<file path="src/rtl/gen_register.sv">
// gen_register
//   Holds a WIDTH-bit register that is written from an interface strobed by
//   WCLK. WCLK is asynchronous to clk. WE and WDATA are quasi-static: the
//   writer keeps them stable around each WCLK rise, so only WCLK is
//   synchronized. Each detected WCLK rising edge that sees WE=1 loads WDATA
//   into GEN_OUT. GEN_UPD then pulses for exactly one clk cycle.
//
//   Ports
//     clk     in   system clock; all state changes on its rising edge
//     rst_n   in   asynchronous active-low reset (released synchronously)
//     WE      in   write enable, sampled at the clk edge where a rise is seen
//     WDATA   in   [WIDTH-1:0] write data, sampled at that same edge
//     WCLK    in   asynchronous write strobe, rising edge triggers a write
//     GEN_OUT out  [WIDTH-1:0] stored value, straight from a flop
//     GEN_UPD out  one-cycle pulse, high in the cycle after GEN_OUT loads
//
//   SYNC_STAGES must be 2 or 3.
module gen_register #(
   parameter int unsigned           WIDTH       = 16,
   parameter logic [WIDTH-1:0]      RESET_VAL   = '0,
   parameter int unsigned           SYNC_STAGES = 2
) (
   input  logic             clk,
   input  logic             rst_n,
   input  logic             WE,
   input  logic [WIDTH-1:0] WDATA,
   input  logic             WCLK,
   output logic [WIDTH-1:0] GEN_OUT,
   output logic             GEN_UPD
);

   logic [SYNC_STAGES-1:0] sync_q, sync_d;
   logic                   hist_q, hist_d;
   logic [WIDTH-1:0]       gen_out_q, gen_out_d;
   logic                   gen_upd_q, gen_upd_d;
   logic                   rise;
   logic                   load;

   // Edge detect sits on the last synchronizer stage. The history flop is
   // cleared by reset, so a WCLK that is already high at reset release still
   // produces exactly one rise.
   assign rise = sync_q[SYNC_STAGES-1] & ~hist_q;
   assign load = rise & WE;

   always_comb begin
      sync_d    = {sync_q[SYNC_STAGES-2:0], WCLK};
      hist_d    = sync_q[SYNC_STAGES-1];
      gen_out_d = gen_out_q;
      gen_upd_d = load;
      if (load) gen_out_d = WDATA;
   end

   always_ff @(posedge clk or negedge rst_n) begin
      if (!rst_n) begin
         sync_q    <= '0;
         hist_q    <= 1'b0;
         gen_out_q <= RESET_VAL;
         gen_upd_q <= 1'b0;
      end else begin
         sync_q    <= sync_d;
         hist_q    <= hist_d;
         gen_out_q <= gen_out_d;
         gen_upd_q <= gen_upd_d;
      end
   end

   assign GEN_OUT = gen_out_q;
   assign GEN_UPD = gen_upd_q;

endmodule

</file>
<file path="config.mk">
export PLATFORM = ihp-sg13g2
export DESIGN_NAME = gen_register
export DESIGN_NICKNAME = d
export VERILOG_FILES = /design/src/rtl/gen_register.sv
export SDC_FILE = /design/constraint.sdc
export NUM_CORES = 1
export LEC_CHECK = 0
export BUFFER_PORTS_ARGS = -buffer_cell sg13g2_buf_2
export CAP_MARGIN = 0
export CELL_PAD_IN_SITES_DETAIL_PLACEMENT = 1
export CELL_PAD_IN_SITES_GLOBAL_PLACEMENT = 1
export CORE_AREA = 17 17 80 83
export CTS_CLUSTER_DIAMETER = 200
export DETAILED_ROUTE_END_ITERATION = 16
export DIE_AREA = 0 0 97 100
export GPL_ROUTABILITY_DRIVEN = 1
export MAX_ROUTING_LAYER = Metal4
export PLACE_DENSITY_LB_ADDON = 0.1
export REMOVE_ABC_BUFFERS = 1
export SETUP_SLACK_MARGIN = 0.02
export SLEW_MARGIN = 10
export SYNTH_ARGS = -nofsm -noshare
export SYNTH_HDL_FRONTEND = slang
export SYNTH_SLANG_ARGS = --single-unit
export TNS_END_PERCENT = 30
</file>
<file path="constraint.sdc">
create_clock -name clk -period 0.8 [get_ports clk]
set_clock_uncertainty 0.05 [all_clocks]
set_input_delay 0.04 -clock clk [delete_from_list [all_inputs] [get_ports clk]]
set_output_delay 0.04 -clock clk [all_outputs]
set_load 0.02 [all_outputs]
</file>
After elaboration in Yosys (flattened, before gate mapping)
Index checks and enable logic that the tools add are counted.

Bitwise logic cells: 3.

Operators by type and width (count): $and A1 B1 Y1 (2); $not A1 Y1 (1).

Output and inout bits: 17. Word-level logic and storage cells: 7. Register bits after elaboration: 20.

Logic depth before layout (Yosys ltp)
Gate-level depths: netlist of run 1.

Word-level depth: 3. Depth in mapped cells: 4. Depth with buffers taken out: 2.

Least setup slack after synthesis of run 1
No wires, ideal clock.

Path type: flip-flop to flip-flop. Start point: register hist_q. End point: register gen_out_q[10], in the netlist GEN_OUT[10]. Path slack: 0.052 ns. Data required time: 0.628 ns. Arrival: 0.576 ns. Cell stages (with the launch flop): 5. Buffers on the path: 2. Library setup time: 0.122 ns. Cell sequence: dfrbpq_1 nand3b_1 buf_4 buf_8 mux2_1.

Longest elaborated chain between the ends: 3.

RTL lines: start, declared (RTL line 33) `logic hist_q, hist_d;`; start signal, assigned (RTL line 61) `hist_q <= hist_d;`; $not A1 Y1 (RTL line 42) `assign rise = sync_q[SYNC_STAGES-1] & ~hist_q;`; $and A1 B1 Y1 (RTL line 42); $and A1 B1 Y1 (RTL line 43) `assign load = rise & WE;`; end signal, assigned (RTL line 62) `gen_out_q <= gen_out_d;`; end, declared (RTL line 34) `logic [WIDTH-1:0] gen_out_q, gen_out_d;`.

No other way between the ends. A chain may end at the register's enable or synchronous reset.

Worst setup path in the final report of run 1
Start point: register hist_q. End point: register gen_out_q[15], in the netlist GEN_OUT[15].

The elaborated chain is that of the path after synthesis.

==> flow_summary_export.csv, run 1 <==
group,metric,value,unit
setup_path,arrival,790,ps
floorplanning,core_area,0.00377,sq mm
floorplanning,io_pins,37,
power_and_ir_drop,peakVddDrop,0.00508,V
setup_path,crit_top_cell,"buf_4",
clocking,cts_buffers,5,
clocking,cts_buffer_depth,2,
setup_path,cp.required,820,ps
yosys,synth.most_common_cell,"dfrbpq_1",
sta,worstMarginPinSlew,114,ps
yosys,yosysTopAreaCell,"dfrbpq_1",
final_layout,drive_above_1_share,44.7,%
global_routing,grt_antenna_before_repair,0,
place,place_inst,80,
drt,routedWlPerCell,27.3,um
global_routing,grt_pass1_wl,4.39,mm
clocking,cts_tree,"done",
setup_path,r2r-start,"hist_q$_DFF_PN0_",
setup_path,reg2reg_slack,20,ps
clocking,clk_latency,180,ps
floorplanning,dieArea,0.00970,sq mm
yosys,synth.area.top_cells,"dfrbpq_1, mux2_1, buf_8, buf_4, nand3b_1",
sta,timing.final.crit_share,97.1,%
setup_path,rr_worst_depth,4,
job,cap_violations,0,
setup_path,max_stage_delay,180,ps
clocking,h-tree-depth,2,
yosys,synth_cells,40,
power_and_ir_drop,power_leakage,119,nW
sta,slew_violations,0,
yosys,synth.distinct_cells,6,
drt,vias,514,
setup_path,worst_r2r_endpoint,"GEN_OUT[15]$_DFFE_PN0P_",
clocking,clkSinkCount,20,
floorplanning,start_util,35.1,%
drt,ant_nets,0,
global_routing,track_usage,6.28,%
setup_path,critPathKind,"register to register",
sta,grt_setup_unrepaired,"true",
place,place_congestion,0.665,
drt,drtPass1Iterations,3,
outcome,outcome,"finished clean",
setup_path,crit_path_max_fanout,4,
yosys,ys_ff_latch,20,
place,io_buffer_count,36,
yosys,synth_top_area_share,73.9,%
drt,wirelength,2.81,mm
floorplanning,die_h,100,um
place,placed_cell_area,0.00167,sq mm
sta,period_minus_slack,777,ps
global_routing,grt_max_degree,9,
sta,drv_fanout,0,
final_layout,fin_area,0.00204,sq mm
drt,routed_via_density,4.99,
final_layout,fin_nets,125,
yosys,synth.avg_cell_area,33.2,sq um
power_and_ir_drop,powerDensity,1130,mW/mm^2
place,dpl.hpwl,2.17,mm
setup_path,crit_path_cell_trace,"nand3b_1, buf_4, buf_4, mux2_1",
yosys,yosysWarnings,1,
sta,hold_violations,0,
setup_path,crit_family,"buffers and inverters",
yosys,yosysSeqAreaShare,73.9,%
final_layout,final_cells,103,
final_layout,syn_to_final_growth,53.6,%
final_layout,fillers,222,
drt,post-route-drc-count,0,
floorplanning,die_w,97,um
final_layout,n_antenna_cell,0,
clocking,clk_pin_slew_worst_paths,50,ps
floorplanning,row_count,16,
setup_path,cp_slowest_cell,"dfrbpq_1",
drt,drt_iter0_drc,9,
sta,clock.fmax,1290,MHz
setup_path,critPathLaunchType,"register",
yosys,syn-cell-area,0.00133,sq mm
sta,setup_viol,0,
yosys,synthTopCellsByCount,"dfrbpq_1, mux2_1",
setup_path,end_kind,"register",
setup_path,critPathBufInv,2,
global_routing,grt_overflow_total,0,
global_routing,grt_pass1_vias,660,
clocking,root_buffer,"buf_2",
yosys,ys.flop_type,"dfrbpq_1",
floorplanning,n_tap_cell,0,
min_path,hold_class,"input port to async pin",
sta,slew_headroom,95.5,%
## placed cells by master (no fill, tap or decap)
| master | instances |
|---|---|
| dfrbpq_1 | 20 |
| inv_1 | 1 |
| buf_8 | 2 |
| mux2_1 | 16 |
| nand3b_1 | 1 |
| buf_1 | 2 |
| buf_2 | 42 |
| dlygate4sd3_1 | 17 |
| buf_4 | 2 |
## layer usage
layer	share of wire (%)	GRT usage (%)	vias up	routed length, um
Metal1	-	-	281	-
Metal3	48	7.52	0	1350
Metal5	0	-	-	0
Metal2	52	10.8	233	1460
Metal4	0	0	0	0
## final cells by class
type	instances	area, sq um	area share (%)
multi-input combinational	17	303	14.9
sequential	20	980	48.1
inverter	1	5.44	0.267
clock buffer	5	45.4	2.23
timing repair buffer	60	704	34.6
## how the worst max path moves through the flow
stage / startpoint / endpoint / slack [ps] / cells after the start
after floorplan: hist_q$_DFF_PN0_ / GEN_OUT[0]$_DFFE_PN0P_ / -340 / 2
after global placement: hist_q$_DFF_PN0_ / GEN_OUT[0]$_DFFE_PN0P_ / 40 / 3
after detailed placement: sync_q[1]$_DFF_PN0_ / GEN_OUT[9]$_DFFE_PN0P_ / 20 / 3
after CTS: sync_q[1]$_DFF_PN0_ / GEN_OUT[10]$_DFFE_PN0P_ / 1 / 3
after global routing: sync_q[1]$_DFF_PN0_ / GEN_OUT[4]$_DFFE_PN0P_ / -10 / 4
final: hist_q$_DFF_PN0_ / GEN_OUT[15]$_DFFE_PN0P_ / 20 / 4
## worst reg2reg max path, delay by kind of cell, from the launching register on
family                 cells  stage delay [ps]
muxes                      1              150
buffers and inverters      2              210
and+or+nand+nor            1               70
DFF                        1              180
## power breakdown
| group | total, mW | switching (mW) | internal (mW) |
|---|---|---|---|
| Sequential | 1.58 | 0.0521 | 1.52 |
| Clock | 0.313 | 0.189 | 0.124 |
| Combinational | 0.413 | 0.181 | 0.231 |
## timing repair
action,in CTS,in global routing
hold buffers,16,1
cloned,0,0
setup buffers,0,1
setup endpoints to repair,11,16
hold endpoints to repair,16,1
gates resized for setup,1,4
## state kept, by name (all words and copies together) (netlist names)
| register | flops |
|---|---|
| GEN_OUT | 16 |
| GEN_UPD | 1 |
| hist_q | 1 |
| sync_q | 2 |
## metrics by stage
step / TNS, ps / setup WS [ps] / power (mW) / hold WS (ps) / utilization (%)
2_1_floorplan: -5630 / -340 / 1.76 / 22.2 / -
3_3_place_gp: 0 / 42.7 / 1.95 / 82.5 / 44.2
3_5_place_dp: 0 / 20.1 / 1.95 / 82.3 / 44.2
4_1_cts: 0 / 1.24 / 2.31 / 5.86 / 52.4
5_1_grt: -41.0 / -12.7 / 2.39 / 22.6 / 54.0
6_report: 0 / 23.1 / 2.30 / 30.3 / 54.0
## cells by family (layout without fill, tap and decap cells)
kind of cell | count (synthesis) | count (layout) | share of synthesized area, %
buf+inv | 3 | 66 | 3.28
flops | 20 | 20 | 73.9
mux | 16 | 16 | 21.9
simple gates | 1 | 1 | 0.958
Note: power is estimated with default switching activity, not from simulation.
==> run 2: changes to the inputs <==
--- a/config.mk
+++ b/config.mk
@@ -16,7 +16,7 @@
 export GPL_ROUTABILITY_DRIVEN = 1
 export MAX_ROUTING_LAYER = Metal4
 export PLACE_DENSITY_LB_ADDON = 0.1
-export REMOVE_ABC_BUFFERS = 1
+export RECOVER_POWER = 100
 export SETUP_SLACK_MARGIN = 0.02
 export SLEW_MARGIN = 10
 export SYNTH_ARGS = -nofsm -noshare
==> run 2 against run 1 <==
Net effect: cell count unchanged; power decreased by 1.2%; non-clock buffer count unchanged; clock power increased by 3%; global-route usage increased by 0.16 points; critical path depth unchanged; core utilization decreased by 0.72 points; wire length increased by 1.5%; largest power group unchanged.
==> flow_summary_export.csv, run 2 (synthesis results as in run 1) <==
group,metric,value,unit
outcome,outcome,"finished clean",
drt,vias,522,
final_layout,drive_above_1_share,28.2,%
final_layout,syn_to_final_growth,51.6,%
global_routing,grt_antenna_before_repair,0,
final_layout,fillers,235,
job,cap_violations,0,
drt,post-route-drc-count,0,
floorplanning,die_w,97,um
global_routing,grt_pass1_wl,4.47,mm
sta,slew_headroom,94.4,%
clocking,cts_buffer_depth,2,
place,place_congestion,0.673,
final_layout,layout_common_cells,"buf_2, dfrbpq_1, dlygate4sd3_1, buf_1, mux2_1",
clocking,cts_buffers,5,
sta,hold_violations,0,
clocking,cts_tree,"done",
setup_path,crit_path_max_fanout,8,
final_layout,largest_reg_flops,16,
sta,setup_viol,0,
floorplanning,io_pins,37,
floorplanning,dieArea,0.00970,sq mm
setup_path,reg2reg_slack,20,ps
power_and_ir_drop,p_sw_share,18.6,%
floorplanning,start_util,35.1,%
global_routing,grt_use_metal4,0,%
sta,clock.fmax,1290,MHz
drt,drt_iter0_drc,10,
power_and_ir_drop,pwr-share-clk,14.1,%
power_and_ir_drop,p_comb_share,17.0,%
sta,fin_setup_tns,0,ps
final_layout,n_antenna_cell,0,
final_layout,layout_commonest_cell,"buf_2",
power_and_ir_drop,intPower,1.85,mW
global_routing,grt_max_degree,9,
global_routing,use_metal3,7.94,%
setup_path,r2r-start,"hist_q$_DFF_PN0_",
power_and_ir_drop,switchingPower,423,uW
global_routing,grt.busiest_layer,"Metal2",
yosys,synth_nets,60,
place,io_buffer_count,36,
sta,timing.final.crit_share,97.0,%
setup_path,critPathKind,"register to register",
global_routing,track_usage,6.43,%
global_routing,grt_overflow_total,0,
drt,routed_via_density,5.07,
global_routing,use_metal2,10.8,%
sta,worstMarginPinSlew,141,ps
power_and_ir_drop,powerDensity,1130,mW/mm^2
clocking,root_buffer,"buf_2",
place,place_inst,78,
setup_path,end_kind,"register",
setup_path,rr_worst_depth,4,
floorplanning,row_count,16,
place,dpl.hpwl,1.98,mm
floorplanning,die_h,100,um
setup_path,worst_r2r_endpoint,"GEN_OUT[10]$_DFFE_PN0P_",
min_path,hold_class,"register to register",
setup_path,arrival,800,ps
clocking,clk_pin_slew_worst_paths,60,ps
floorplanning,core_area,0.00377,sq mm
sta,drv_fanout,0,
min_path,holdCritStartpoint,"sync_q[0]$_DFF_PN0_",
sta,grt_setup_unrepaired,"true",
final_layout,final_cells,103,
drt,ant_nets,0,
sta,slew_violations,0,
min_path,whs_endpoint,"sync_q[1]$_DFF_PN0_",
clocking,clk_latency,190,ps
clocking,h-tree-depth,2,
drt,routedWlPerCell,27.7,um
power_and_ir_drop,seqPwrFrac,68.9,%
power_and_ir_drop,peakVddDrop,0.00430,V
final_layout,fin_nets,125,
drt,wirelength,2.86,mm
floorplanning,n_tap_cell,0,
min_path,whs_path_depth,0,
setup_path,cp.required,820,ps
global_routing,grt_pass1_vias,646,
sta,period_minus_slack,776,ps
drt,drtPass1Iterations,2,
clocking,clkSinkCount,20,
power_and_ir_drop,power_leakage,118,nW
setup_path,critPathLaunchType,"register",
[run 2: layer usage]
metal | wire length [um] | share of wire, %
Metal2 | 1480 | 52
Metal3 | 1370 | 48
Metal4 | 0 | 0
Metal5 | 0 | 0
[run 2: layout make-up]
class	count	area (sq um)	share of cell area, %
inverters	1	5.44	0.271
flip-flops and latches	20	980	48.7
clock buffers	5	45.4	2.26
multi-input cells	17	303	15.1
repair buffers	60	677	33.7
[run 2: power by group through the flow]
stage	logic, mW	registers [mW]	clock network (mW)
finish	0.386	1.57	0.322
CTS	0.415	1.57	0.334
global route	0.418	1.58	0.368
floorplan	0.0943	1.67	0
global placement	0.352	1.59	0
detailed placement	0.358	1.59	0
[run 2: through the flow]
step	util [%]	hold slack [ps]	worst slack [ps]	power, mW	area, sq um
2_1_floorplan	-	22.2	51.9	1.76	1330
3_3_place_gp	44.0	82.4	23.3	1.94	1660
3_5_place_dp	44.0	82.0	7.61	1.95	1660
4_1_cts	53.7	6.52	31.0	2.32	2020
5_1_grt	53.3	143	-12.6	2.37	2010
6_report	53.3	153	24.0	2.28	2010
[run 2: critical path, stage by stage, from the launching register on]
cell	delay, ps
dfrbpq_1	180
nand3b_1	100
buf_4	100
buf_8	90
mux2_1	130
[run 2: worst max path at each step]
stage	start	end	slack [ps]	cells past startpoint
floorplan	hist_q$_DFF_PN0_	GEN_OUT[10]$_DFFE_PN0P_	50	4
global placement	hist_q$_DFF_PN0_	GEN_OUT[10]$_DFFE_PN0P_	20	3
detailed placement	sync_q[1]$_DFF_PN0_	GEN_OUT[12]$_DFFE_PN0P_	8	3
CTS	hist_q$_DFF_PN0_	GEN_OUT[10]$_DFFE_PN0P_	30	4
global route	hist_q$_DFF_PN0_	GEN_OUT[10]$_DFFE_PN0P_	-10	4
finish	hist_q$_DFF_PN0_	GEN_OUT[10]$_DFFE_PN0P_	20	4
[run 2: repair_timing]
item | in CTS | in global routing
setup endpoints to repair | 15 | 15
hold endpoints to repair | 17 | 2
pin swaps | 1 | 0
resized for setup | 2 | 0
hold buffers | 17 | 1
setup buffers | 2 | 0
==> run 3: changes to the inputs <==
--- a/config.mk
+++ b/config.mk
@@ -5,7 +5,7 @@
 export SDC_FILE = /design/constraint.sdc
 export NUM_CORES = 1
 export LEC_CHECK = 0
-export BUFFER_PORTS_ARGS = -buffer_cell sg13g2_buf_2
+export ABC_AREA = 1
 export CAP_MARGIN = 0
 export CELL_PAD_IN_SITES_DETAIL_PLACEMENT = 1
 export CELL_PAD_IN_SITES_GLOBAL_PLACEMENT = 1
@@ -13,6 +13,7 @@
 export CTS_CLUSTER_DIAMETER = 200
 export DETAILED_ROUTE_END_ITERATION = 16
 export DIE_AREA = 0 0 97 100
+export DONT_BUFFER_PORTS = 1
 export GPL_ROUTABILITY_DRIVEN = 1
 export MAX_ROUTING_LAYER = Metal4
 export PLACE_DENSITY_LB_ADDON = 0.1
==> run 3 against run 2 <==
Net effect: the run now ends with negative hold slack unresolved; global-route usage is essentially flat; sequential cell count is the same; die area is the same; register-to-register slack gained 30 ps; combinational power shrank 57%; setup slack gained 32 ps; critical path depth grew 2; largest power group unchanged.
==> flow_summary_export.csv, run 3 <==
group,metric,value,unit
outcome,outcome,"complete, but fails checks",
outcome,failed_checks,"negative hold slack",
setup_path,end_kind,"register",
floorplanning,die_w,97,um
setup_path,worst_r2r_endpoint,"GEN_OUT[10]$_DFFE_PN0P_",
floorplanning,core_area,0.00377,sq mm
drt,post-route-drc-count,0,
global_routing,track_usage,6.42,%
final_layout,layout_commonest_cell,"nand2_1",
power_and_ir_drop,p_comb_share,7.8,%
setup_path,cp.required,830,ps
sta,setup_viol,0,
setup_path,critPathKind,"input port to register",
setup_path,rr_worst_depth,5,
place,dpl.hpwl,1.97,mm
power_and_ir_drop,intPower,1.73,mW
job,cap_violations,0,
final_layout,fin_nets,122,
setup_path,critPathLaunchType,"input port",
setup_path,reg2reg_slack,60,ps
sta,fin_hold_ws,-105,ps
yosys,yosysWarnings,1,
yosys,ys.flop_type,"dfrbpq_1",
final_layout,final_util,49.2,%
clocking,h-tree-depth,2,
final_layout,area.sequential,983,sq um
sta,hold_violations,20,
clocking,ctsHoldBuffers,18,
floorplanning,dieArea,0.00970,sq mm
yosys,synthTopCellsByCount,"nand2_1, dfrbpq_1, nand2_2",
global_routing,grt_antenna_before_repair,0,
drt,routedWlPerCell,27.6,um
clocking,cts_buffers,5,
drt,routed_via_density,5.36,
yosys,yosysSeqAreaShare,66.0,%
drt,wirelength,2.76,mm
power_and_ir_drop,power_leakage,127,nW
yosys,yosys.area_share.simple,30.1,%
final_layout,syn_to_final_growth,25.1,%
global_routing,grt_overflow_total,0,
yosys,synthXorXnorAreaFrac,0,%
sta,drv_fanout,0,
yosys,synth.avg_cell_area,19.8,sq um
yosys,ys_ff_latch,20,
place,io_buffer_count,0,
global_routing,grt_pass1_vias,638,
sta,fin_setup_tns,0,ps
yosys,synth_comb_area_leader,"simple AND/OR/NAND/NOR gates",
floorplanning,row_count,16,
drt,ant_nets,0,
setup_path,r2r-start,"hist_q$_DFF_PN0_",
floorplanning,n_tap_cell,0,
yosys,synth.most_common_cell,"nand2_1",
global_routing,grt_max_degree,21,
yosys,synthMuxAreaShare,0,%
yosys,synth.distinct_cells,9,
power_and_ir_drop,p_sw_share,18.3,%
final_layout,largest_reg_flops,16,
power_and_ir_drop,pwr-share-clk,15.1,%
clocking,cts_tree,"done",
clocking,clk_pin_slew_worst_paths,60,ps
sta,period_minus_slack,744,ps
power_and_ir_drop,seqPwrFrac,77.1,%
clocking,clk_latency,190,ps
drt,drtPass1Iterations,3,
drt,drt_iter0_drc,25,
yosys,syn-cell-area,0.00148,sq mm
final_layout,fillers,240,
sta,clock.fmax,1340,MHz
power_and_ir_drop,fin_total_pwr,2.12,mW
final_layout,n_antenna_cell,0,
yosys,synth_top_area_share,66.0,%
yosys,synth_compound_area_share,0,%
setup_path,arrival,770,ps
sta,slew_violations,0,
sta,timing.final.crit_share,93.0,%
yosys,yosysTopAreaCell,"dfrbpq_1",
floorplanning,die_h,100,um
sta,grt_setup_unrepaired,"true",
sta,slew_headroom,95.0,%
final_layout,multiInputGateArea,450,sq um
power_and_ir_drop,switchingPower,389,uW
min_path,hold_class,"input port to async pin",
power_and_ir_drop,powerDensity,1140,mW/mm^2
floorplanning,io_pins,37,
final_layout,layout_common_cells,"nand2_1, nand2_2, dfrbpq_1, dlygate4sd3_1, buf_2",
clocking,clkSinkCount,20,
drt,vias,536,
global_routing,grt_pass1_wl,4.42,mm
power_and_ir_drop,peakVddDrop,0.00884,V
clocking,cts_buffer_depth,2,
yosys,synth.area.top_cells,"dfrbpq_1, nand2_1, nand2_2, buf_8, buf_4",
final_layout,drive_above_1_share,33.0,%
place,place_congestion,0.604,
sta,worstMarginPinSlew,125,ps
yosys,synth_nets,95,
setup_path,crit_path_max_fanout,8,
yosys,synth_cells,75,
floorplanning,start_util,39.3,%
clocking,root_buffer,"buf_2",
[run 3: cell count changes after synthesis, sizes merged]
| cell | before | now |
|---|---|---|
| buf | 2 | 3 |
| nand2 | 0 | 49 |
| nand3 | 0 | 1 |
| mux2 | 16 | 0 |
| nand3b | 1 | 0 |
| nor2b | 0 | 1 |
[run 3: layout make-up]
type	instances	area share [%]
Sequential cell	20	53.0
Timing Repair Buffer	23	19.7
Clock buffer	5	2.44
Multi-Input combinational cell	51	24.2
Inverter	1	0.587
[run 3: what timing repair did]
item | in CTS | in global routing
gates resized for setup | 0 | 4
setup buffers | 0 | 1
setup endpoints to repair | 0 | 15
endpoints found under the hold margin | 38 | 20
[run 3: kinds of logic (layout without fill, tap and decap cells)]
group | Yosys count | after routing
buffers and inverters | 4 | 29
and+or+nand+nor | 51 | 51
DFF | 20 | 20
[run 3: how the worst max path moves through the flow]
stage | cells past startpoint | slack, ps | start | endpoint
5_1_grt | 5 | 4 | hist_q$_DFF_PN0_ | GEN_OUT[10]$_DFFE_PN0P_
3_3_place_gp | 5 | 70 | hist_q$_DFF_PN0_ | GEN_OUT[6]$_DFFE_PN0P_
2_1_floorplan | 5 | 80 | hist_q$_DFF_PN0_ | GEN_OUT[10]$_DFFE_PN0P_
3_5_place_dp | 4 | 60 | sync_q[1]$_DFF_PN0_ | GEN_OUT[4]$_DFFE_PN0P_
6_report | 6 | 60 | WE | GEN_OUT[10]$_DFFE_PN0P_
4_1_cts | 5 | 40 | hist_q$_DFF_PN0_ | GEN_OUT[10]$_DFFE_PN0P_
[run 3: power by group through the flow]
stage               Sequential, mW  Clock, mW  Combinational [mW]
finish                        1.63      0.320               0.166
global route                  1.65      0.376               0.187
CTS                           1.64      0.342               0.163
detailed placement            1.66          0               0.106
global placement              1.66          0               0.102
floorplan                     1.63          0              0.0882
[run 3: metal layers]
metal   routed length, um  vias up  track usage [%]
Metal1                  -      294                -
Metal4                  0        0                0
Metal3               1230        0             7.22
Metal5                  0        -                -
Metal2               1530      242             11.7
[run 3: critical path, stage by stage]
cell and delay (ps):
dlygate4sd3_1 360, nand2_2 60, nor2b_2 110, buf_8 120, nand2_2 50, nand2_2 30
[run 3: metrics by stage]
stage	hold WS [ps]	std cells	worst slack, ps	instance area [sq um]
after floorplan	22.2	75	75.3	1480
after global placement	22.4	76	68.1	1500
after detailed placement	22.4	76	56.6	1500
after CTS	-107	99	40.7	1840
after global routing	-131	100	4.30	1860
final	-105	100	56.2	1860
